===== config.mk =====
export PLATFORM = asap7
export DESIGN_NAME = sram_ctrl
export DESIGN_NICKNAME = d
export VERILOG_FILES = /design/src/rtl/sram_ctrl.sv
export SDC_FILE = /design/constraint.sdc
export NUM_CORES = 1
export LEC_CHECK = 0
export BUFFER_PORTS_ARGS = -buffer_cell BUFx2_ASAP7_75t_R
export CORE_AREA = 2 2 14.9 15.1
export CORNER = TC
export DETAILED_ROUTE_END_ITERATION = 12
export DIE_AREA = 0 0 16.9 17.1
export GPL_ROUTABILITY_DRIVEN = 0
export GPL_TIMING_DRIVEN = 0
export PLACE_DENSITY_LB_ADDON = 0.1
export SLEW_MARGIN = 10
export SYNTH_ARGS = -nofsm -noshare
export SYNTH_HDL_FRONTEND = slang
export SYNTH_SLANG_ARGS = --single-unit

===== constraint.sdc =====
# times in ps, capacitances in fF
create_clock -name clk -period 860 [get_ports clk]
set_clock_uncertainty 20 [all_clocks]
set_input_delay 172 -clock clk [delete_from_list [all_inputs] [get_ports clk]]
set_output_delay 172 -clock clk [all_outputs]
set_load 0.5 [all_outputs]

===== src/rtl/sram_ctrl.sv =====
// Bridges the 32-bit MEM-stage data access onto a 16-bit asynchronous SRAM.
// Each access is split into a low and a high half-word phase; the pipeline is stalled until DONE.
module sram_ctrl #(
  parameter int          WAIT_CYCLES = 1,
  parameter logic [31:0] BASE_ADDR   = 32'd1024,
  parameter int          SRAM_AW     = 18
) (
  input  logic               clk,
  input  logic               rst,
  input  logic               MEM_R_EN,
  input  logic               MEM_W_EN,
  input  logic [31:0]        address,
  input  logic [31:0]        wdata,
  output logic [31:0]        rdata,
  output logic               ready,
  output logic [SRAM_AW-1:0] sram_addr,
  output logic [15:0]        sram_dq_out,
  input  logic [15:0]        sram_dq_in,
  output logic               sram_dq_oe,
  output logic               sram_we_n
);

  typedef enum logic [1:0] {IDLE, LOW, HIGH, DONE} state_e;

  localparam logic [2:0] WAIT_LAST = 3'(WAIT_CYCLES);

  state_e               state_q, state_d;
  logic [2:0]           cnt_q, cnt_d;
  logic                 rd_q, rd_d;
  logic [31:0]          addr_q, addr_d;
  logic [31:0]          wdata_q, wdata_d;
  logic [31:0]          rdata_q, rdata_d;
  logic [SRAM_AW-1:0]   saddr_q;

  logic                 req;
  logic                 active;
  logic                 half;
  logic                 last;
  logic [SRAM_AW-2:0]   widx;

  assign req    = MEM_R_EN | MEM_W_EN;
  assign active = (state_q == LOW) || (state_q == HIGH);
  assign half   = (state_q == HIGH);
  assign last   = (cnt_q == WAIT_LAST);

  // Out-of-range offsets simply wrap into the SRAM address space.
  assign widx = (SRAM_AW-1)'((addr_q - BASE_ADDR) >> 2);

  // Bus controls are decoded from state so an async reset releases the bus at once.
  assign sram_addr   = active ? {widx, half} : saddr_q;
  assign sram_dq_oe  = active && !rd_q;
  assign sram_we_n   = !(active && !rd_q);
  assign sram_dq_out = !sram_dq_oe ? 16'h0000 :
                       half        ? wdata_q[31:16] : wdata_q[15:0];

  assign rdata = rdata_q;

  always_comb begin
    ready = 1'b0;
    case (state_q)
      IDLE:    ready = !req;
      DONE:    ready = 1'b1;
      default: ready = 1'b0;
    endcase
  end

  always_comb begin
    state_d = state_q;
    cnt_d   = cnt_q;
    rd_d    = rd_q;
    addr_d  = addr_q;
    wdata_d = wdata_q;
    rdata_d = rdata_q;
    case (state_q)
      IDLE: begin
        if (req) begin
          state_d = LOW;
          cnt_d   = 3'd0;
          rd_d    = MEM_R_EN;   // a read wins when both enables are raised
          addr_d  = address;
          wdata_d = wdata;
        end
      end
      LOW: begin
        if (last) begin
          state_d = HIGH;
          cnt_d   = 3'd0;
          if (rd_q) rdata_d[15:0] = sram_dq_in;
        end else begin
          cnt_d = cnt_q + 3'd1;
        end
      end
      HIGH: begin
        if (last) begin
          state_d = DONE;
          cnt_d   = 3'd0;
          if (rd_q) rdata_d[31:16] = sram_dq_in;
        end else begin
          cnt_d = cnt_q + 3'd1;
        end
      end
      DONE:    state_d = IDLE;
      default: state_d = IDLE;
    endcase
  end

  always_ff @(posedge clk or negedge rst) begin
    if (!rst) begin
      state_q <= IDLE;
      cnt_q   <= 3'd0;
      rd_q    <= 1'b0;
      addr_q  <= 32'd0;
      wdata_q <= 32'd0;
      rdata_q <= 32'd0;
      saddr_q <= '0;
    end else begin
      state_q <= state_d;
      cnt_q   <= cnt_d;
      rd_q    <= rd_d;
      addr_q  <= addr_d;
      wdata_q <= wdata_d;
      rdata_q <= rdata_d;
      saddr_q <= sram_addr;
    end
  end

endmodule


==> flow_summary.ini, run 1 <==
[grt]
grt_pass1_wl_um = 2530
busiest_layer = M2
grt_max_degree = 42
grt_pass1_vias = 4832
gr-total-overflow = 0
grt.total_usage_pct = 6.90
grtUsagem2_pct = 14.7
grt_use_m3_pct = 12.6
m4_usage_pct = 3.16

[route]
vias = 5003
via_per_inst = 6.13
dr.pass1.iters = 4
wl_per_cell_um = 2.02
drtIter0Drc = 94
route.detailed.drc = 0
drt-total-wl_um = 1650
drtAntennaViolNets = 0

[finish]
syn_to_final_growth_pct = 27.2
layout-drive-gt1-share_pct = 45.4
n_antenna_cell = 0
final_core_util_pct = 57.2
final_nets = 802
multi_input_area_um2 = 27.0
seqCellArea_um2 = 39.8
fillers = 907

[setup_path]
r2r_cells = 5
worstReg2RegEnd = rdata[27]
crit_path_max_fanout = 6
required_ps = 668
startpoint = addr_q[10]
cp-start-kind = register
worst-setup-path-type = register to primary output
endpoint_kind = primary output
reg2reg_from = cnt_q[0]
endpoint = sram_addr[17]
crit_arrival_ps = 325
rrSetupSlack_ps = 585

[synthesis]
synth.most_common_cell = DFFASRHQNx1
synth_seq_area_share_pct = 54.5
synthTopCellsByCount = DFFASRHQNx1 (105), AO21x2 (75), INVx1 (55)
ys_types = 30
synth_cells = 464
synth_top_area_share_pct = 54.5
yosysTopAreaCell = DFFASRHQNx1
synth-main-ff-cell = DFFASRHQNx1
synth_area_per_cell_um2 = 0.157
synth_area_um2 = 73.0
yosysWarnings = 1
ys_ff_latch = 105
async_reset_ff_share_pct = 100
synth.area.top_cells = DFFASRHQNx1 (55%), AO21x2 (10%), NOR2x1 (4.9%), AND3x1 (4.2%), AND2x2 (3.5%)

[cts]
clk_pin_slew_ps = 28
cts_setup_buffers = 0
cts_buffers = 9
cts_root_buffer = BUFx4
cts_tree = done
clock_latency_ps = 66
hold_buffers = 0
cts_resized = 0
htree_levels = 3
cts.path.max_buffers = 2
cts_num_sinks = 105

[power]
power_density_nw_per_um2 = 8430
leakage_nw = 64.7
peakVddDrop_uv = 1770

[die]
die_h_um = 17.1
initial_core_util_pct = 45.0
dieArea_um2 = 289
die_w_um = 16.9
core_um2 = 162
num_io_pins = 153
num_rows = 47

[sta]
finalWorstPathRequiredPeriod_ps = 517
fmax_mhz = 1940
setup_viol = 0
finalHoldViolations = 0
tightest_slew_ps = 93.0
slew_violations = 0
tns_ps = 0
post-route-period-util_pct = 60.1
maxSlewHeadroom_pct = 70.9
rsz0062_at_grt = false

[place]
hpwl_um = 1300
io_buffers = 137

[outcome]
outcome = completed

[run]
cap_violations = 0

[worst_hold_path]
min-delay-path-class = register to register
[cell usage in the layout, fill, tap and decap left out, types with 3 or more instances in the layout]
cell type / n
TIEHIx1: 105
XNOR2x2: 9
AO21x1: 16
BUFx4: 9
BUFx8: 3
BUFx6f: 17
OA211x2: 16
AND3x1: 35
AO21x2: 75
NOR2x1: 41
AND2x2: 29
INVx1: 55
DFFASRHQNx1: 105
AOI21x1: 11
BUFx3: 5
BUFx2: 142
OA21x2: 5
INVx3: 3
NAND2x1: 20
[worst max-delay path, cell delays in order (launching register included)]
cell and delay (ps):
DFFASRHQNx1 81, AND4x2 53, AND5x1 45, XNOR2x2 37, AO21x2 24, BUFx2 19
[cells by family (layout without fill, tap and decap cells)]
kind of cell | count (synthesis) | count (layout) | synth area share (%)
buffers and inverters | 85 | 239 | 8.37
other | 1 | 105 | 0.0599
AOI/OAI and AO/OA | 123 | 123 | 17.4
xor gates and xnor gates | 11 | 11 | 2.42
and+or+nand+nor | 138 | 138 | 17.0
DFF | 105 | 105 | 54.5
adders and majority gates | 1 | 1 | 0.180
[worst min path at each step]
stage,from,to,depth (start not counted)
floorplan,rdata[0],rdata[0],1
global placement,rdata[0],rdata[0],1
detailed placement,rdata[0],rdata[0],1
CTS,rdata[0],rdata[0],1
global route,rdata[0],rdata[0],1
finish,rdata[0],rdata[0],1
[layer usage]
| layer | routed length (µm) | vias to the layer above |
|---|---|---|
| M7 | 0 | - |
| M6 | 0 | 0 |
| M5 | 122 | 0 |
| M4 | 190 | 93 |
| M3 | 736 | 324 |
| M2 | 602 | 2685 |
| M1 | - | 1901 |
[final cells by class]
cell class / instances / area share, %
flip-flops and latches: 105 / 42.9
repair buffers: 139 / 11.7
clock buffers: 13 / 1.63
well taps: 94 / 2.95
clock inverters: 2 / 0.157
multi-input cells: 273 / 29.1
plain buffers: 28 / 3.85
tie cells: 105 / 4.95
inverters: 57 / 2.73
[power by group]
| part | total [mW] | leakage, nW | switching [mW] | internal, mW |
|---|---|---|---|---|
| clock | 0.0779 | 2.01 | 0.0452 | 0.0327 |
| sequential | 0.280 | 18.0 | 0.0392 | 0.241 |
| combinational | 0.424 | 44.8 | 0.190 | 0.234 |
[flip-flops by register name, indices dropped and copies added, names as in the netlist]
| name | flops |
|---|---|
| rdata | 32 |
| saddr_q | 18 |
| wdata_q | 32 |
| addr_q | 17 |
| state_q | 2 |
| rd_q | 1 |
| cnt_q | 3 |
[metrics by stage]
step / area [µm²] / std cells / hold WS, ps / worst slack (ps) / power, mW
2_1_floorplan: 77.6 / 568 / 36.1 / 445 / 0.597
3_3_place_gp: 90.3 / 799 / 37.9 / 410 / 0.709
3_5_place_dp: 91.2 / 801 / 38.0 / 410 / 0.715
4_1_cts: 92.8 / 816 / 36.8 / 339 / 0.792
5_1_grt: 92.8 / 816 / 38.0 / 330 / 0.817
6_report: 92.8 / 816 / 36.1 / 343 / 0.782
No activity file was read; power rests on OpenSTA's default activity.
==> inputs of run 2 (changes only) <==
--- a/config.mk
+++ b/config.mk
@@ -5,11 +5,12 @@
 export SDC_FILE = /design/constraint.sdc
 export NUM_CORES = 1
 export LEC_CHECK = 0
+export ABC_AREA = 1
 export BUFFER_PORTS_ARGS = -buffer_cell BUFx2_ASAP7_75t_R
-export CORE_AREA = 2 2 14.9 15.1
+export CORE_AREA = 2 2 15.2 15.4
 export CORNER = TC
 export DETAILED_ROUTE_END_ITERATION = 12
-export DIE_AREA = 0 0 16.9 17.1
+export DIE_AREA = 0 0 17.2 17.4
 export GPL_ROUTABILITY_DRIVEN = 0
 export GPL_TIMING_DRIVEN = 0
 export PLACE_DENSITY_LB_ADDON = 0.1
==> constraint.sdc (replaced) <==
# times in ps, capacitances in fF
create_clock -name clk -period 474 [get_ports clk]
set_clock_uncertainty 20 [all_clocks]
set_input_delay 94.8 -clock clk [delete_from_list [all_inputs] [get_ports clk]]
set_output_delay 94.8 -clock clk [all_outputs]
set_load 0.5 [all_outputs]
==> run 2 against run 1 <==
Against the previous run: wire length is 1.8% higher; via count grew 5.2%; critical path depth is 2 higher; core utilization shrank 1.3 points; power rose by 91%; register-to-register slack lost 390 ps; largest cell class unchanged.
==> flow_summary.ini, run 2 <==
[outcome]
outcome = completed

[die]
num_io_pins = 153
core_um2 = 174
die_w_um = 17.2
die_h_um = 17.4
num_rows = 49
initial_core_util_pct = 44.3
dieArea_um2 = 299

[sta]
rsz0062_at_grt = false
fmax_mhz = 2320
finalHoldViolations = 0
post-route-period-util_pct = 91.1
slew_violations = 0
maxSlewHeadroom_pct = 63.8
tightest_slew_ps = 116
setup_viol = 0
fin_ws_ps = 42.1
tns_ps = 0
finalWorstPathRequiredPeriod_ps = 432

[route]
wl_per_cell_um = 1.88
drt-total-wl_um = 1680
drtIter0Drc = 114
via_per_inst = 5.88
route.detailed.drc = 0
dr.pass1.iters = 4
vias = 5265
drtAntennaViolNets = 0

[setup_path]
crit_path_max_fanout = 10
cp-start-kind = register
worst-setup-path-type = register to primary output
endpoint_kind = primary output
required_ps = 359
cp_slowest_cell = DFFASRHQNx1
cpPeakStageDelay_ps = 82
cp_cell_sequence = INVx2 > AND2x4 > BUFx3 > NOR2x1 > AO21x1 > AND2x2 > BUFx2
crit_arrival_ps = 317

[synthesis]
async_reset_ff_share_pct = 100
synthTopCellsByCount = DFFASRHQNx1 (105), AO21x1 (96), NOR2x1 (80)
synth.most_common_cell = DFFASRHQNx1
synth.area.top_cells = DFFASRHQNx1 (52%), AO21x1 (11%), NOR2x1 (9.1%), NAND2x1 (7.1%), INVx1 (4.2%)
yosysTopAreaCell = DFFASRHQNx1
synth_top_area_share_pct = 51.8
yosysWarnings = 1
synth-main-ff-cell = DFFASRHQNx1
ys_ff_latch = 105
ys_types = 30
synth_area_per_cell_um2 = 0.143
synth_cells = 538
synth_seq_area_share_pct = 51.8
synth_area_um2 = 76.9

[grt]
grt.total_usage_pct = 6.89
grt_max_degree = 42
grt_pass1_vias = 5208
grt_pass1_wl_um = 2660
gr-total-overflow = 0

[power]
p_sw_mw = 0.571
comb_power_share_pct = 53.7
leakage_nw = 62.1
internal_power_mw = 0.924
switching_share_pct = 38.2
pwr-share-seq_pct = 36.2
peakVddDrop_uv = 3360
power_density_nw_per_um2 = 15400
power_mw = 1.49
clock_power_share_pct = 10.1

[finish]
layout_commonest_cell = BUFx2
final-instance-count-excl-fill = 895
n_antenna_cell = 0
layout_common_cells = BUFx2 (151), DFFASRHQNx1 (105), TIEHIx1 (105)
layout-drive-gt1-share_pct = 30.4
syn_to_final_growth_pct = 26.0
final_nets = 876

[cts]
cts.path.max_buffers = 2
cts_buffers = 9
hold_buffers = 0
htree_levels = 3
clock_latency_ps = 65
cts_root_buffer = BUFx4
cts_num_sinks = 105
clk_pin_slew_ps = 28
cts_resized = 0
cts_setup_buffers = 0
cts_tree = done

[worst_hold_path]
min-delay-path-class = primary input to async pin

[place]
io_buffers = 137
hpwl_um = 1330
pre_cts_ws_ps = 116
dp_cells = 879

[run]
cap_violations = 0
## run 2: routing by layer
layer	wire length, µm	vias up	share of wire (%)	global-route usage [%]
M1	-	2057	-	-
M2	632	2840	38	14.0
M3	764	259	45	13.4
M4	149	103	8.9	2.99
M5	134	6	8.0	3.49
M6	0	0	0	0
M7	0	-	0	0
## run 2: critical path: cells and delay by family, from the launching register on
family | cells | cell delay (ps)
simple gates | 3 | 67
flops | 1 | 82
compound gates | 1 | 24
buf+inv | 3 | 76
## run 2: logic make-up (layout without fill, tap and decap cells)
kind of cell              count (synthesis)  count (layout)  share of synthesized area [%]
AOI/OAI and AO/OA                       117             117                           14.2
xor gates and xnor gates                  4               4                          0.834
buffers and inverters                   105             260                           8.19
DFF                                     105             105                           51.8
other                                     1             105                         0.0569
and+or+nand+nor                         206             206                           24.9
## run 2: layout make-up
cell class | count | area [µm²]
Timing Repair Buffer | 139 | 10.8
Multi-Input combinational cell | 327 | 30.8
Buffer | 27 | 2.78
Clock buffer | 15 | 1.79
Fill cell | 986 | 76.7
Clock inverter | 1 | 0.0729
Tie cell | 105 | 4.59
Sequential cell | 105 | 39.8
Inverter | 78 | 3.51
Tap cell | 98 | 2.86
## run 2: final timing paths
path	slack, ps	startpoint	cells after the start	end
hold reg to reg	35	saddr_q[12]	1	saddr_q[12]
min in group clk	24	wdata[4]	2	wdata_q[4]
setup reg to reg	197	rd_q	6	rdata[7]
setup / recovery	42	state_q[1]	7	sram_dq_out[5]
hold / removal	20	rst	1	rdata[10]
max in group asynchronous	311	rst	2	wdata_q[12]
## run 2: stage by stage
step	hold slack (ps)	area (µm²)	util (%)
floorplan	34.5	81.5	-
finish	19.6	96.9	55.8
global route	17.8	96.9	55.8
global placement	35.3	94.3	54.3
detailed placement	35.7	95.1	54.8
CTS	18.7	96.9	55.8
## run 2: power by group through the flow
stage	logic (mW)	clock network [mW]	registers, mW
6_report	0.803	0.151	0.541
5_1_grt	0.856	0.162	0.549
4_1_cts	0.817	0.155	0.542
3_5_place_dp	0.814	0	0.550
3_3_place_gp	0.801	0	0.550
2_1_floorplan	0.596	0	0.541
==> inputs of run 3 (changes only) <==
--- a/config.mk
+++ b/config.mk
@@ -7,13 +7,13 @@
 export LEC_CHECK = 0
 export ABC_AREA = 1
 export BUFFER_PORTS_ARGS = -buffer_cell BUFx2_ASAP7_75t_R
-export CORE_AREA = 2 2 15.2 15.4
+export CORE_AREA = 2 2 14.7 14.9
 export CORNER = TC
 export DETAILED_ROUTE_END_ITERATION = 12
-export DIE_AREA = 0 0 17.2 17.4
+export DIE_AREA = 0 0 16.7 16.9
 export GPL_ROUTABILITY_DRIVEN = 0
 export GPL_TIMING_DRIVEN = 0
-export PLACE_DENSITY_LB_ADDON = 0.1
+export PLACE_DENSITY = 0.82
 export SLEW_MARGIN = 10
 export SYNTH_ARGS = -nofsm -noshare
 export SYNTH_HDL_FRONTEND = slang
==> run 3 against run 2 <==
Against the previous run: hold slack worse by 6.7 ps; via count rose by 0.80%; first-iteration DRC count shrank 45%; die area is 5.7% lower; sequential cell count stayed put; wire length down 2.0%; clock power is 9% lower; non-clock buffer count is the same; sequential share of layout area is 0.17 points higher; critical path type unchanged; critical endpoint is now sram_dq_out[13].
==> flow_summary.ini, run 3 (synthesis results as in run 2) <==
[outcome]
outcome = completed

[cts]
cts.path.max_buffers = 2
cts_root_buffer = BUFx4
cts_tree = done
htree_levels = 3
clock_latency_ps = 67
cts_setup_buffers = 0
cts_resized = 0
cts_buffers = 9
clk_pin_slew_ps = 30
hold_buffers = 0
cts_num_sinks = 105

[sta]
fmax_mhz = 2310
tightest_slew_ps = 98.7
setup_viol = 0
post-route-period-util_pct = 91.2
slew_violations = 0
maxSlewHeadroom_pct = 69.2
finalHoldViolations = 0
tns_ps = 0
finalWorstPathRequiredPeriod_ps = 432
rsz0062_at_grt = false
fin_ws_ps = 41.7

[route]
via_per_inst = 5.96
m3_length_um = 741
wl_per_cell_um = 1.85
vias = 5307
wl_m4_um = 170
drtIter0Drc = 63
drtAntennaViolNets = 0
dr.pass1.iters = 3
drt-total-wl_um = 1650
m2Wirelength_um = 604
route.detailed.drc = 0

[finish]
final-instance-count-excl-fill = 890
layout-drive-gt1-share_pct = 30.3
layout_commonest_cell = BUFx2
n_antenna_cell = 0
layout_common_cells = BUFx2 (151), DFFASRHQNx1 (105), TIEHIx1 (105)
syn_to_final_growth_pct = 25.5
final_nets = 876
fillers = 912

[grt]
gr-total-overflow = 0
grt_pass1_vias = 4969
grt_max_degree = 42
grt_pass1_wl_um = 2570
grt.total_usage_pct = 7.14

[setup_path]
crit_arrival_ps = 318
endpoint_kind = primary output
required_ps = 359
crit_path_max_fanout = 10
cp-start-kind = register
worst-setup-path-type = register to primary output

[die]
initial_core_util_pct = 48.0
die_w_um = 16.7
core_um2 = 160
num_rows = 47
dieArea_um2 = 282
die_h_um = 16.9
num_io_pins = 153

[power]
peakVddDrop_uv = 3360
leakage_nw = 61.7
power_density_nw_per_um2 = 15400
power_mw = 1.48

[place]
dp_cells = 875
hpwl_um = 1310
pre_cts_ws_ps = 117
io_buffers = 137

[run]
cap_violations = 0

[worst_hold_path]
min-delay-path-class = primary input to async pin
## run 3: cell types whose count changed in the layout (fill, tap and decap cells not counted), sizes merged
cell / change
BUF: -2
INV: +1
## run 3: worst max-delay path: stages (launching register included)
cell and delay (ps):
DFFASRHQNx1 82, INVx2 23, AND2x4 29, BUFx2 38, NOR2x1 16, AO21x1 23, AND2x2 19, BUFx2 19
## run 3: routing by layer
layer	vias to the layer above	track usage [%]	share of wire, %
M6	0	0	0
M3	311	13.3	45
M4	104	2.96	10
M5	0	3.93	8.0
M2	2836	15.0	37
M1	2056	-	-
M7	-	0	0
## run 3: layout make-up
| cell class | instances | area [µm²] | share of cell area [%] |
|---|---|---|---|
| inverters | 78 | 3.51 | 3.64 |
| repair buffers | 139 | 10.8 | 11.1 |
| multi-input cells | 327 | 30.8 | 31.9 |
| clock inverters | 2 | 0.146 | 0.151 |
| flip-flops and latches | 105 | 39.8 | 41.2 |
| tie cells | 105 | 4.59 | 4.76 |
| plain buffers | 27 | 2.78 | 2.88 |
| well taps | 94 | 2.74 | 2.84 |
| clock buffers | 13 | 1.44 | 1.50 |
## run 3: final timing paths
check / end / from / cells past startpoint / slack, ps
worst max-delay path: sram_dq_out[13] / state_q[1] / 7 / 42
worst max register to register: rdata[12] / rd_q / 6 / 187
worst min-delay path: saddr_q[16] / rst / 1 / 13
min in group clk: wdata_q[5] / wdata[5] / 2 / 24
max in group asynchronous: rdata[19] / rst / 2 / 324
worst min register to register: saddr_q[15] / saddr_q[15] / 1 / 35
## run 3: where the power goes
part	internal [mW]	switching (mW)
Clock	0.0561	0.0810
Combinational	0.402	0.402
Sequential	0.453	0.0896
## run 3: metrics by stage
step                instance area, µm²  hold WS, ps  utilization [%]
finish                            96.5         12.9             60.2
detailed placement                95.0         35.6             59.2
global route                      96.5         10.0             60.2
CTS                               96.5         12.3             60.2
global placement                  94.2         35.3             58.7
floorplan                         81.5         34.5                -
